[config.mk]
export PLATFORM = asap7
export DESIGN_NAME = dm_arbiter_flat
export DESIGN_NICKNAME = d
export VERILOG_FILES = /design/src/rtl/dm_arb_pkg.sv /design/src/rtl/dm_arbiter_if.sv /design/src/rtl/dm_arb_pick.sv /design/src/rtl/dm_arbiter.sv /design/src/flat_wrapper.sv
export SDC_FILE = /design/constraint.sdc
export NUM_CORES = 1
export LEC_CHECK = 0
export ABC_AREA = 0
export ABC_CLOCK_PERIOD_IN_PS = 730
export BUFFER_PORTS_ARGS = -buffer_cell BUFx2_ASAP7_75t_R
export CELL_PAD_IN_SITES_DETAIL_PLACEMENT = 1
export CELL_PAD_IN_SITES_GLOBAL_PLACEMENT = 1
export CORE_MARGIN = 1
export CORE_UTILIZATION = 40
export CORNER = WC
export DETAILED_ROUTE_END_ITERATION = 6
export GPL_ROUTABILITY_DRIVEN = 0
export GPL_TIMING_DRIVEN = 0
export PLACE_DENSITY_LB_ADDON = 0.1
export SYNTH_ARGS = -nofsm -noshare
export SYNTH_HDL_FRONTEND = slang
export SYNTH_SLANG_ARGS = --single-unit
[constraint.sdc]
# times in ps, capacitances in fF
create_clock -name clk -period 730 [get_ports clk]
set_clock_uncertainty 5 [all_clocks]
set_input_delay 146 -clock clk [delete_from_list [all_inputs] [get_ports clk]]
set_output_delay 146 -clock clk [all_outputs]
set_load 0.5 [all_outputs]
[src/rtl/dm_arb_pkg.sv]
// Shared types and constants for the data-memory arbiter.
package dm_arb_pkg;

  typedef enum logic [1:0] {
    StIdle,
    StIssue,
    StWait,
    StResp
  } state_e;

  localparam logic PORT_S = 1'b0;
  localparam logic PORT_H = 1'b1;

  localparam int unsigned RD_LAT_DEF     = 1;
  localparam int unsigned STARVE_LIM_DEF = 4;
  localparam int unsigned STREAK_W       = 4;

endpackage

[src/rtl/dm_arbiter_if.sv]
// Request/response bundle between the two requesters, the arbiter and the memory.
interface dm_arbiter_if #(
  parameter int unsigned ADDR_W = 7,
  parameter int unsigned DATA_W = 8
);

  logic              s_req;
  logic              s_we;
  logic [ADDR_W-1:0] s_addr;
  logic [DATA_W-1:0] s_wdata;
  logic              s_gnt;
  logic              s_rvalid;
  logic [DATA_W-1:0] s_rdata;

  logic              h_req;
  logic              h_we;
  logic [ADDR_W-1:0] h_addr;
  logic [DATA_W-1:0] h_wdata;
  logic              h_gnt;
  logic              h_rvalid;
  logic [DATA_W-1:0] h_rdata;

  logic [ADDR_W-1:0] mem_addr;
  logic              mem_we;
  logic [DATA_W-1:0] mem_wdata;
  logic [DATA_W-1:0] mem_rdata;

  logic              busy;
  logic              owner;

  // Arbiter side.
  modport slave (
    input  s_req, s_we, s_addr, s_wdata,
    input  h_req, h_we, h_addr, h_wdata,
    input  mem_rdata,
    output s_gnt, s_rvalid, s_rdata,
    output h_gnt, h_rvalid, h_rdata,
    output mem_addr, mem_we, mem_wdata,
    output busy, owner
  );

  // Requesters and memory side.
  modport master (
    output s_req, s_we, s_addr, s_wdata,
    output h_req, h_we, h_addr, h_wdata,
    output mem_rdata,
    input  s_gnt, s_rvalid, s_rdata,
    input  h_gnt, h_rvalid, h_rdata,
    input  mem_addr, mem_we, mem_wdata,
    input  busy, owner
  );

endinterface

[src/rtl/dm_arb_pick.sv]
// Combinational winner picker: S has priority until its streak reaches the limit.
module dm_arb_pick
  import dm_arb_pkg::*;
#(
  parameter int unsigned STARVE_LIM = STARVE_LIM_DEF
) (
  input  logic                i_s_req,
  input  logic                i_h_req,
  input  logic [STREAK_W-1:0] i_streak,
  output logic                o_valid,
  output logic                o_winner
);

  logic w_starved;

  always_comb begin
    w_starved = (i_streak == STREAK_W'(STARVE_LIM));
    o_valid   = i_s_req | i_h_req;
    o_winner  = PORT_S;
    if (i_h_req && (!i_s_req || w_starved)) begin
      o_winner = PORT_H;
    end
  end

endmodule

[src/rtl/dm_arbiter.sv]
// Two-port arbiter/sequencer for the shared data memory: latches the winning request,
// issues it for one cycle and returns read data after the memory latency.
module dm_arbiter
  import dm_arb_pkg::*;
#(
  parameter int unsigned ADDR_W     = 7,
  parameter int unsigned DATA_W     = 8,
  parameter int unsigned RD_LAT     = RD_LAT_DEF,
  parameter int unsigned STARVE_LIM = STARVE_LIM_DEF
) (
  input logic         clk,
  input logic         reset,
  dm_arbiter_if.slave bus
);

  // Index of the final WAIT cycle; unused when RD_LAT is zero.
  localparam logic [1:0] LastWait = (RD_LAT == 0) ? 2'd0 : 2'(RD_LAT - 1);

  state_e              r_state;
  state_e              w_state_nxt;
  logic                r_we;
  logic [ADDR_W-1:0]   r_addr;
  logic [DATA_W-1:0]   r_wdata;
  logic                r_owner;
  logic [STREAK_W-1:0] r_streak;
  logic [1:0]          r_cnt;
  logic [DATA_W-1:0]   r_s_rdata;
  logic [DATA_W-1:0]   r_h_rdata;

  logic w_valid;
  logic w_winner;
  logic w_latch;
  logic w_capture;

  dm_arb_pick #(
    .STARVE_LIM(STARVE_LIM)
  ) u_pick (
    .i_s_req (bus.s_req),
    .i_h_req (bus.h_req),
    .i_streak(r_streak),
    .o_valid (w_valid),
    .o_winner(w_winner)
  );

  always_ff @(posedge clk or posedge reset) begin
    if (reset) begin
      r_state <= StIdle;
    end else begin
      r_state <= w_state_nxt;
    end
  end

  always_comb begin
    w_state_nxt = r_state;
    unique case (r_state)
      StIdle: begin
        if (w_valid) w_state_nxt = StIssue;
      end
      StIssue: begin
        if (r_we)             w_state_nxt = StIdle;
        else if (RD_LAT == 0) w_state_nxt = StResp;
        else                  w_state_nxt = StWait;
      end
      StWait: begin
        if (r_cnt == LastWait) w_state_nxt = StResp;
      end
      StResp:  w_state_nxt = StIdle;
      default: w_state_nxt = StIdle;
    endcase
  end

  always_comb begin
    w_latch   = (r_state == StIdle) && w_valid;
    // Read data is sampled on the last edge before RESP.
    w_capture = ((r_state == StIssue) && !r_we && (RD_LAT == 0)) ||
                ((r_state == StWait) && (r_cnt == LastWait));
  end

  always_ff @(posedge clk or posedge reset) begin
    if (reset) begin
      r_we      <= 1'b0;
      r_addr    <= '0;
      r_wdata   <= '0;
      r_owner   <= PORT_S;
      r_streak  <= '0;
      r_cnt     <= '0;
      r_s_rdata <= '0;
      r_h_rdata <= '0;
    end else begin
      if (w_latch) begin
        r_owner <= w_winner;
        if (w_winner == PORT_H) begin
          r_we     <= bus.h_we;
          r_addr   <= bus.h_addr;
          r_wdata  <= bus.h_wdata;
          r_streak <= '0;
        end else begin
          r_we    <= bus.s_we;
          r_addr  <= bus.s_addr;
          r_wdata <= bus.s_wdata;
          if (!bus.h_req) begin
            r_streak <= '0;
          end else if (r_streak != STREAK_W'(STARVE_LIM)) begin
            r_streak <= r_streak + 1'b1;
          end
        end
      end

      if (r_state == StWait) r_cnt <= r_cnt + 1'b1;
      else                   r_cnt <= '0;

      if (w_capture) begin
        if (r_owner == PORT_H) r_h_rdata <= bus.mem_rdata;
        else                   r_s_rdata <= bus.mem_rdata;
      end
    end
  end

  // Strobes decode from the async-reset state, so mem_we falls the moment reset rises.
  always_comb begin
    bus.s_gnt     = (r_state == StIssue) && (r_owner == PORT_S);
    bus.h_gnt     = (r_state == StIssue) && (r_owner == PORT_H);
    bus.mem_we    = (r_state == StIssue) && r_we;
    bus.s_rvalid  = (r_state == StResp) && (r_owner == PORT_S);
    bus.h_rvalid  = (r_state == StResp) && (r_owner == PORT_H);
    bus.busy      = (r_state != StIdle);
    bus.owner     = r_owner;
    bus.mem_addr  = r_addr;
    bus.mem_wdata = r_wdata;
    bus.s_rdata   = r_s_rdata;
    bus.h_rdata   = r_h_rdata;
  end

endmodule

[src/flat_wrapper.sv]
// flat-port wrapper written by rule: the top's interface ports become plain ports
module dm_arbiter_flat import dm_arb_pkg::*;
#(
  parameter int unsigned ADDR_W     = 7,
  parameter int unsigned DATA_W     = 8,
  parameter int unsigned RD_LAT     = RD_LAT_DEF,
  parameter int unsigned STARVE_LIM = STARVE_LIM_DEF
)
  (clk, reset, bus_s_req, bus_s_we, bus_s_addr, bus_s_wdata, bus_h_req, bus_h_we, bus_h_addr, bus_h_wdata, bus_mem_rdata, bus_s_gnt, bus_s_rvalid, bus_s_rdata, bus_h_gnt, bus_h_rvalid, bus_h_rdata, bus_mem_addr, bus_mem_we, bus_mem_wdata, bus_busy, bus_owner);
  dm_arbiter_if #(.ADDR_W(ADDR_W), .DATA_W(DATA_W)) bus_i ();
  input logic clk;
  input logic reset;
  input wire logic [$bits(bus_i.s_req)-1:0] bus_s_req;
  input wire logic [$bits(bus_i.s_we)-1:0] bus_s_we;
  input wire logic [$bits(bus_i.s_addr)-1:0] bus_s_addr;
  input wire logic [$bits(bus_i.s_wdata)-1:0] bus_s_wdata;
  input wire logic [$bits(bus_i.h_req)-1:0] bus_h_req;
  input wire logic [$bits(bus_i.h_we)-1:0] bus_h_we;
  input wire logic [$bits(bus_i.h_addr)-1:0] bus_h_addr;
  input wire logic [$bits(bus_i.h_wdata)-1:0] bus_h_wdata;
  input wire logic [$bits(bus_i.mem_rdata)-1:0] bus_mem_rdata;
  output wire logic [$bits(bus_i.s_gnt)-1:0] bus_s_gnt;
  output wire logic [$bits(bus_i.s_rvalid)-1:0] bus_s_rvalid;
  output wire logic [$bits(bus_i.s_rdata)-1:0] bus_s_rdata;
  output wire logic [$bits(bus_i.h_gnt)-1:0] bus_h_gnt;
  output wire logic [$bits(bus_i.h_rvalid)-1:0] bus_h_rvalid;
  output wire logic [$bits(bus_i.h_rdata)-1:0] bus_h_rdata;
  output wire logic [$bits(bus_i.mem_addr)-1:0] bus_mem_addr;
  output wire logic [$bits(bus_i.mem_we)-1:0] bus_mem_we;
  output wire logic [$bits(bus_i.mem_wdata)-1:0] bus_mem_wdata;
  output wire logic [$bits(bus_i.busy)-1:0] bus_busy;
  output wire logic [$bits(bus_i.owner)-1:0] bus_owner;
  assign bus_i.s_req = bus_s_req;
  assign bus_i.s_we = bus_s_we;
  assign bus_i.s_addr = bus_s_addr;
  assign bus_i.s_wdata = bus_s_wdata;
  assign bus_i.h_req = bus_h_req;
  assign bus_i.h_we = bus_h_we;
  assign bus_i.h_addr = bus_h_addr;
  assign bus_i.h_wdata = bus_h_wdata;
  assign bus_i.mem_rdata = bus_mem_rdata;
  assign bus_s_gnt = bus_i.s_gnt;
  assign bus_s_rvalid = bus_i.s_rvalid;
  assign bus_s_rdata = bus_i.s_rdata;
  assign bus_h_gnt = bus_i.h_gnt;
  assign bus_h_rvalid = bus_i.h_rvalid;
  assign bus_h_rdata = bus_i.h_rdata;
  assign bus_mem_addr = bus_i.mem_addr;
  assign bus_mem_we = bus_i.mem_we;
  assign bus_mem_wdata = bus_i.mem_wdata;
  assign bus_busy = bus_i.busy;
  assign bus_owner = bus_i.owner;
  dm_arbiter #(.ADDR_W(ADDR_W), .DATA_W(DATA_W), .RD_LAT(RD_LAT), .STARVE_LIM(STARVE_LIM)) u_core (.clk(clk), .reset(reset), .bus(bus_i));
endmodule
==> results of run 1 <==
==> worst max-delay path, stage by stage (launching register included) <==
cell and delay [ps]:
DFFASRHQNx1 107, BUFx3 48, INVx1 31, AND3x1 42, BUFx2 27
==> layout make-up <==
| cell class | count | area (um2) |
|---|---|---|
| timing repair buffer | 83 | 6.255 |
| clock buffer | 6 | 0.5395 |
| inverter | 61 | 2.741 |
| buffer | 18 | 2.012 |
| tie | 41 | 1.793 |
| tap | 66 | 1.925 |
| sequential | 41 | 15.54 |
| clock inverter | 2 | 0.1604 |
| fill | 646 | 36.79 |
| multi-input combinational | 132 | 13.56 |
==> layout by cell type (no fill, tap or decap) <==
cell	instances
XOR2x2	1
AND2x2	2
BUFx12f	2
AO31x2	1
OA211x2	2
INVx4	1
INVx3	3
OR5x1	2
OA31x2	1
BUFx2	96
INVx1	58
AO32x1	3
INVx2	1
BUFx6f	5
TIEHIx1	41
OR3x1	2
OAI21x1	1
AO21x1	21
AO21x2	1
BUFx3	2
NOR2x1	2
OA21x2	32
DFFASRHQNx1	41
BUFx8	1
AOI22x1	16
BUFx10	1
AND4x1	1
NAND2x1	33
AND3x1	11
==> registers in the layout, summed over array words and instances, names as in the netlist <==
signal                count
u_core.bus.s_rdata        8
u_core.bus.h_rdata        8
u_core.bus.owner          1
u_core.r_state            2
u_core.bus.mem_addr       7
u_core.bus.mem_wdata      8
u_core.r_cnt              2
u_core.r_we               1
u_core.r_streak           4
==> final timing paths <==
| path | startpoint | end | slack, ps | depth (start not counted) |
|---|---|---|---|---|
| setup / recovery | u_core.r_state[1] | bus_s_rvalid | 243 | 4 |
| hold / removal | reset | u_core.bus.s_rdata[7] | 66 | 2 |
| setup reg to reg | u_core.r_state[0] | u_core.bus.mem_wdata[6] | 317 | 5 |
| hold reg to reg | u_core.bus.mem_addr[1] | u_core.bus.mem_addr[1] | 77 | 1 |
| max in group asynchronous | reset | u_core.r_streak[2] | 510 | 4 |
| min in group clk | u_core.bus.mem_addr[1] | u_core.bus.mem_addr[1] | 77 | 1 |
==> report_power, final <==
part           leakage, uW  internal [uW]  switching [uW]
clock network       0.0105           10.2            17.7
registers            0.102           88.6            21.8
logic                0.297           80.0            58.6
==> per-stage QoR <==
stage | power, uW | utilization | area (um2) | hold WS, ps
final | 277.3 | 0.5476 | 44.53 | 66.47
after CTS | 280.4 | 0.5476 | 44.53 | 65.83
after global routing | 291.2 | 0.5476 | 44.53 | 61.76
after detailed placement | 253.1 | 0.5390 | 43.83 | 78.48
after floorplan | 209.7 | - | 35.63 | 75.16
after global placement | 250.3 | 0.5345 | 43.46 | 77.71
==> cells by family (layout without fill, tap and decap cells) <==
family,after synthesis,after routing
xor gates and xnor gates,1,1
DFF,41,41
and+or+nand+nor,53,53
buffers and inverters,79,170
other,1,41
AOI/OAI and AO/OA,78,78
==> layer usage <==
metal  routed length [um]  global-route usage  up-vias
M1                      -                   -     1022
M2                    268              0.1511     1358
M3                    378              0.1643      129
M4                     68             0.03377       45
M5                     35             0.02158        0
M6                      0                   0        0
M7                      0                   0        -
==> flow_summary.yaml, run 1 <==
outcome:
  outcome: "finished, final reports clean"
synthesis:
  synth_top_cells_by_count: "59 x INVx1, 41 x DFFASRHQNx1, 33 x NAND2x1"
  yosys_warnings: 1
  ys_seq_elements: 41
  synth_top_area_frac: 0.4587
  synth_cell_type_count: 25
  synth_comb_area_leader: "compound AO/OA/AOI/OAI gates"
  yosysSeqAreaShare: 0.4587
  synth_compound_area_frac: 0.2565
  synth.area.top_cells: "DFFASRHQNx1 46%, OA21x2 9.6%, NAND2x1 8.5%"
  synthArstFlopShare: 1.000
  synthCells: 253
  synth_xor_area_frac: 0.004733
  synth_most_common_cell: "INVx1"
  synth_ff_type: "DFFASRHQNx1"
  synth_adder_area_share: 0
  syn_area_um2: 33.88
  syn-mean-instance-area_um2: 0.1339
  yosysTopAreaCell: "DFFASRHQNx1"
  yosys.area_share.simple: 0.1390
global_routing:
  grt_pass1_vias: 2666
  overflow: 0
  grt_start_max_net_pins: 16
  track_usage: 0.07629
  grt_pass1_wl_um: 1230
drt:
  ant_nets: 0
  wl_per_cell_um: 1.669
  firstDrtPassIters: 2
  wirelength_um: 751
  vias_per_cell: 5.676
  drt_iter0_drc: 39
  via_count: 2554
  remaining_drc_errors: 0
clock_network:
  cts_buffers: 5
  postCtsSetupBuffers: 0
  cts_resized: 0
  cts_sinks: 41
  insertion_delay_ps: 81
  clockBufferDepth: 2
  htreeDepth: 2
  cts_hold_buffers: 0
  cts_tree: "done"
  cts_root_buffer: "BUFx2"
  path_clk_slew_ps: 62
cells_and_area:
  area_growth_pct: 31.41
  diodes: 0
  finalNonFillerCells: 450
  drive_above_1_share: 0.3958
  nets: 427
sta:
  hold_viol_final: 0
  slew_violations: 0
  maxSlewHeadroom: 0.6547
  fin_ws_ps: 242.9
  fin_crit_sh: 0.6672
  fin_crit_ps: 487.1
  worstMarginPinSlew_ps: 110.5
  grt_setup_unrepaired: "no"
  tns_ps: 0
  fmax_ghz: 2.053
  setup_viol: 0
setup_path:
  cp-start-kind: "register"
  cp_data_arrival_time_ps: 336
  cp.required_ps: 579
  path_class: "reg2out"
  cp_max_fo: 10
  crit_path_end_kind: "output port"
hold_path:
  hold_class: "in2async"
floorplan:
  die_x_um: 11.20
  start_util: 0.4167
  ios: 82
  core_um2: 81.31
  num_rows: 33
  die-area_um2: 125.5
  chipHeight_um: 11.20
placed_design:
  dp_slack_ps: 291.1
  dp_cells: 442
  hpwl_um: 604.1
  place.port_buffers: 81
run:
  maxCapViolCount: 0
pwr:
  leakage_uw: 0.4097
  p_per_area_nw_per_um2: 6227
  vdd_drop_max_v: 0.001388
Power figures use the tool's default switching activity.
==> run 2, diff against run 1 <==
Settings changed: ABC_CLOCK_PERIOD_IN_PS 730 to 420, CORE_UTILIZATION 40 to 36.
Clock period 730 ps to 420 ps, I/O delays scaled along.
==> run 2 against run 1 <==
  * Non-clock buffer count increased by 4
  * Setup slack got worse by 230 ps
  * Wire length decreased by 1.1%
  * Core utilization decreased by 5.3 points
  * Via count increased by 1.4%
  * Die area increased by 9.1%
  * Critical endpoint is now bus_h_rvalid
  * Largest power group unchanged
==> flow_summary.yaml, run 2 (synthesis results as in run 1) <==
hold_path:
  whs_path_depth: 2
  hold_class: "in2reg"
sta:
  tns_ps: 0
  worstMarginPinSlew_ps: 99.52
  maxSlewHeadroom: 0.6890
  fin_crit_ps: 405.0
  grt_setup_unrepaired: "yes"
  fin_crit_sh: 0.9643
  setup_viol: 0
  fmax_ghz: 2.469
  slew_violations: 0
  hold_viol_final: 0
  fin_ws_ps: 15.00
floorplan:
  ios: 82
  num_rows: 35
  start_util: 0.3709
  die-area_um2: 136.9
  die_x_um: 11.70
  core_um2: 91.34
  chipHeight_um: 11.70
clock_network:
  clockBufferDepth: 2
  path_clk_slew_ps: 59
  cts_buffers: 5
  cts_root_buffer: "BUFx2"
  cts_sinks: 41
  htreeDepth: 2
  cts_tree: "done"
  insertion_delay_ps: 79
setup_path:
  crit_path_end_kind: "output port"
  cp_data_arrival_time_ps: 316
  path_delay_family: "flip-flops"
  crit_chain: "BUFx6f > OR3x1 > INVx1 > BUFx3"
  cp.depth: 4
  max_stage_delay_ps: 113
  cp.required_ps: 331
  cp_max_fo: 9
  path_class: "reg2out"
  cp-start-kind: "register"
  path_buf_inv: 3
  critPathSlowestCell: "DFFASRHQNx1"
  reg2regPathDepth: 5
cells_and_area:
  fillCellCount: 703
  nets: 431
  final_common_cell: "BUFx2"
  final_cell_mix: "98 x BUFx2, 57 x INVx1, 41 x DFFASRHQNx1, 41 x TIEHIx1, 33 x NAND2x1"
  diodes: 0
  drive_above_1_share: 0.4046
  area_growth_pct: 33.22
placed_design:
  hpwl_um: 580.5
  dp_slack_ps: 12.26
  place.port_buffers: 81
drt:
  wl_per_cell_um: 1.622
  ant_nets: 0
  via_count: 2591
  remaining_drc_errors: 0
  wl_m4_um: 60
  vias_per_cell: 5.657
  wl_m3_um: 356
  wirelength_um: 743
  drt_iter0_drc: 48
  firstDrtPassIters: 3
  drt-m2-wl_um: 282
global_routing:
  track_usage: 0.06576
  overflow: 0
  grt_start_max_net_pins: 19
  grt_pass1_wl_um: 1166
  grt_pass1_vias: 2649
run:
  maxCapViolCount: 0
pwr:
  p_per_area_nw_per_um2: 10790
  leakage_uw: 0.4199
  vdd_drop_max_v: 0.002615
outcome:
  outcome: "finished, final reports clean"
-- run 2: report_power, final --
part	internal, uW	total (uW)	switching [uW]
clock	18.4	47.5	29.1
sequential	154	189	34.8
combinational	144	251	106
total	317	487	170
-- run 2: final timing paths --
kind | start | end | slack [ps]
worst max-delay path | u_core.r_state[1] | bus_h_rvalid | 15
min in group asynchronous | reset | u_core.bus.s_rdata[1] | 30
max in group asynchronous | reset | u_core.bus.mem_addr[4] | 235
worst min-delay path | bus_mem_rdata[2] | u_core.bus.h_rdata[2] | 23
worst min register to register | u_core.bus.mem_addr[6] | u_core.bus.mem_addr[6] | 76
worst max register to register | u_core.r_streak[0] | u_core.bus.mem_addr[4] | 23
-- run 2: layout make-up --
| type | instances | area (um2) | area share |
|---|---|---|---|
| Clock buffer | 7 | 0.6124 | 0.01357 |
| Clock inverter | 1 | 0.07290 | 0.001615 |
| Tie cell | 41 | 1.793 | 0.03973 |
| Inverter | 61 | 2.770 | 0.06137 |
| Buffer | 18 | 2.070 | 0.04587 |
| Multi-Input combinational cell | 132 | 13.56 | 0.3004 |
| Timing Repair Buffer | 87 | 6.678 | 0.1479 |
| Tap cell | 70 | 2.041 | 0.04522 |
| Sequential cell | 41 | 15.54 | 0.3443 |
-- run 2: worst reg2reg max path: cells and delay by family (launching register included) --
kind	cells	stage delay (ps)
compound gates	3	112
flops	1	138
simple gates	1	55
buf+inv	1	56
-- run 2: what timing repair did --
| action | CTS | global route |
|---|---|---|
| resized for setup | 1 | 3 |
| endpoints found under the hold margin | 0 | 2 |
| gates cloned | 0 | 0 |
| hold buffers | 0 | 1 |
| endpoints found under the setup margin | 4 | 3 |
| setup buffers | 1 | 2 |
-- run 2: per-layer routing --
layer | global-route usage | up-vias | share of wire
M1 | - | 1030 | -
M2 | 0.1378 | 1397 | 0.38
M3 | 0.1334 | 117 | 0.48
M4 | 0.02763 | 47 | 0.081
M5 | 0.02313 | 0 | 0.058
M6 | 0 | 0 | 0
M7 | 0 | - | 0
-- run 2: through the flow --
stage	cell area, um2	cells	util	hold WS (ps)	total power [uW]
finish	45.14	458	0.4942	23.45	487.2
global route	45.14	458	0.4942	16.74	511.2
CTS	44.82	455	0.4907	0.9625	489.2
detailed placement	43.97	446	0.4814	78.80	439.2
global placement	43.58	444	0.4771	78.14	435.6
floorplan	35.63	293	-	75.16	364.3
==> run 3, diff against run 2 <==
Settings changed: SYNTH_HIERARCHICAL set to 1, SYNTH_MINIMUM_KEEP_SIZE set to 0.
==> run 3 against run 2 <==
  * The run now ends with setup timing unresolved
  * Count of clock-buffer cells in the layout unchanged
  * Sequential power is 4% lower
  * Hold slack better by 6.5 ps
  * Synthesized cell count down 5.1%
  * Die area down 1.6%
  * Maximum frequency fell by 4.5%
  * Setup slack worse by 19 ps
  * Cell area increased by 3.8%
  * Non-clock buffer count grew 11
  * Critical endpoint unchanged
==> flow_summary.yaml, run 3 <==
outcome:
  outcome: "complete, but fails checks"
  violations: "setup timing"
setup_path:
  max_stage_delay_ps: 121
  path_class: "reg2out"
  cp_max_fo: 4
  critPathSlowestCell: "DFFASRHQNx1"
  r2r-start: "u_core/r_streak[2]"
  cp_data_arrival_time_ps: 335
  rrSetupSlack_ps: -4
  crit_path_end_kind: "output port"
  r2r-end: "u_core/r_we"
  cp_common_cell: "BUFx3"
  cp-start-kind: "register"
  cp.required_ps: 331
  path_buf_inv: 3
  path_delay_family: "flip-flops"
  reg2regPathDepth: 9
  crit_chain: "BUFx3 > OR3x1 > INVx1 > BUFx3"
run:
  maxCapViolCount: 0
cells_and_area:
  drive_above_1_share: 0.4677
  final_common_cell: "BUFx2"
  final_util: 0.5186
  diodes: 0
  area_growth_pct: 40.92
  nets: 430
  final_cell_mix: "97 x BUFx2, 56 x INVx1, 41 x DFFASRHQNx1, 41 x TIEHIx1, 19 x OA21x2"
synthesis:
  synth_cell_type_count: 31
  synth_top_area_frac: 0.4675
  synth.area.top_cells: "DFFASRHQNx1 47%, INVx1 7.8%, AOI21x1 6.0%"
  synthArstFlopShare: 1.000
  syn_area_um2: 33.24
  synth_top_cells_by_count: "59 x INVx1, 41 x DFFASRHQNx1, 20 x NAND2x1"
  syn-mean-instance-area_um2: 0.1385
  yosysSeqAreaShare: 0.4675
  synthCells: 240
  synth_ff_type: "DFFASRHQNx1"
  yosysTopAreaCell: "DFFASRHQNx1"
  synth_most_common_cell: "INVx1"
  yosys_warnings: 34
  ys_seq_elements: 41
clock_network:
  cts_sinks: 41
  clockBufferDepth: 2
  cts_buffers: 5
  htreeDepth: 2
  path_clk_slew_ps: 62
  insertion_delay_ps: 82
  cts_root_buffer: "BUFx2"
  cts_tree: "done"
pwr:
  leakage_uw: 0.4610
  intPower_uw: 333.7
  seqPwrFrac: 0.353
  vdd_drop_max_v: 0.002765
  swShare: 0.3542
  clockPowerShare: 0.111
  p_per_area_nw_per_um2: 11040
  switching_power_uw: 183.3
  p_comb_frac: 0.536
drt:
  vias_per_cell: 5.952
  drt_iter0_drc: 67
  firstDrtPassIters: 2
  ant_nets: 0
  wl_per_cell_um: 1.753
  via_count: 2720
  wirelength_um: 801
  remaining_drc_errors: 0
global_routing:
  track_usage: 0.07449
  use_m3: 0.1563
  overflow: 0
  grt_use_m2: 0.1564
  grt_start_max_net_pins: 16
  grt_pass1_vias: 2752
  grt_busiest_layer: "M2"
  grt_util_m4: 0.02424
  grt_pass1_wl_um: 1292
floorplan:
  die-area_um2: 134.8
  num_rows: 35
  start_util: 0.3680
  chipHeight_um: 11.61
  core_um2: 90.32
  die_x_um: 11.61
  ios: 82
sta:
  maxSlewHeadroom: 0.6758
  setup_viol: 9
  hold_viol_final: 0
  fin_ws_ps: -4.212
  worstMarginPinSlew_ps: 103.7
  fmax_ghz: 2.357
  slew_violations: 0
  grt_setup_unrepaired: "yes"
  fin_hold_ws_ps: 29.98
  fin_crit_ps: 424.2
  fin_crit_sh: 1.010
placed_design:
  place.port_buffers: 81
  hpwl_um: 611.3
hold_path:
  hold_class: "in2async"
-- run 3: changes by cell type after synthesis, moves of 3 or more --
cell / delta
OA211x2: +14
BUFx2: -4
AND3x1: -3
BUFx3: +5
OR5x1: +14
AO32x1: -3
OA21x2: -13
NAND2x1: -13
AOI22x1: -16
AO21x1: -20
AOI21x1: +17
-- run 3: worst register-to-register path, delay by kind of cell, from the launching register on --
kind / cells / stage delay [ps]
compound gates: 3 / 98
buf+inv: 4 / 117
flops: 1 / 108
simple gates: 2 / 69
-- run 3: kinds of logic (layout without fill, tap and decap cells) --
| group | count (synthesis) | after routing | synth area share |
|---|---|---|---|
| flip-flops | 41 | 41 | 0.4675 |
| XOR/XNOR | 1 | 1 | 0.004825 |
| other | 1 | 41 | 0.001316 |
| AO/OA/AOI/OAI | 57 | 57 | 0.1961 |
| AND/OR/NAND/NOR | 63 | 63 | 0.2026 |
| buffers and inverters | 77 | 184 | 0.1276 |
-- run 3: worst max path at each step --
| stage | from | end | slack (ps) | cells after the start |
|---|---|---|---|---|
| 2_1_floorplan | u_core/r_streak[2] | u_core/r_we | 2 | 9 |
| 3_3_place_gp | u_core/r_streak[2] | u_core/r_we | -28 | 9 |
| 3_5_place_dp | u_core/r_streak[0] | u_core/bus.mem_addr[2] | -27 | 8 |
| 4_1_cts | u_core/r_streak[2] | u_core/bus.mem_wdata[2] | -4 | 9 |
| 5_1_grt | u_core/r_streak[2] | u_core/r_we | -20 | 9 |
| 6_report | u_core/bus.owner | bus_h_rvalid | -4 | 4 |
-- run 3: what timing repair did --
action,CTS,global route
endpoints found under the hold margin,0,2
gates resized for setup,16,13
setup buffers,13,2
pin swaps,5,18
cloned,1,1
hold buffers,0,1
endpoints found under the setup margin,26,26
-- run 3: per-stage QoR --
| stage | cell area [um2] | TNS (ps) | power, uW | cells | setup slack, ps |
|---|---|---|---|---|---|
| 5_1_grt | 46.85 | -297.6 | 541.0 | 457 | -19.71 |
| 4_1_cts | 45.97 | -14.85 | 516.2 | 454 | -3.683 |
| 3_5_place_dp | 43.43 | -386.5 | 439.1 | 433 | -27.30 |
| 3_3_place_gp | 43.07 | -352.5 | 434.4 | 431 | -27.56 |
| 2_1_floorplan | 35.12 | 0 | 360.5 | 280 | 1.939 |
| 6_report | 46.85 | -21.87 | 517.4 | 457 | -4.212 |
-- run 3: final cells by class --
| cell class | instances | area, um2 |
|---|---|---|
| fillers | 676 | 43.48 |
| flip-flops and latches | 41 | 15.54 |
| multi-input cells | 121 | 13.76 |
| repair buffers | 101 | 8.034 |
| inverters | 60 | 2.712 |
| plain buffers | 15 | 2.100 |
| well taps | 70 | 2.041 |
| tie cells | 41 | 1.793 |
| clock buffers | 7 | 0.7727 |
| clock inverters | 1 | 0.08748 |
-- run 3: power by group through the flow --
stage               Combinational, uW  Sequential (uW)  Clock [uW]
floorplan                         175              185           0
global placement                  246              189           0
detailed placement                250              189           0
CTS                               275              183        58.5
global route                      295              185        61.1
finish                            278              182        57.4
-- run 3: metal layers --
| metal | vias to the layer above | routed length [um] |
|---|---|---|
| M7 | - | 0 |
| M6 | 0 | 0 |
| M5 | 0 | 46 |
| M4 | 60 | 46 |
| M3 | 138 | 391 |
| M2 | 1474 | 316 |
| M1 | 1048 | - |
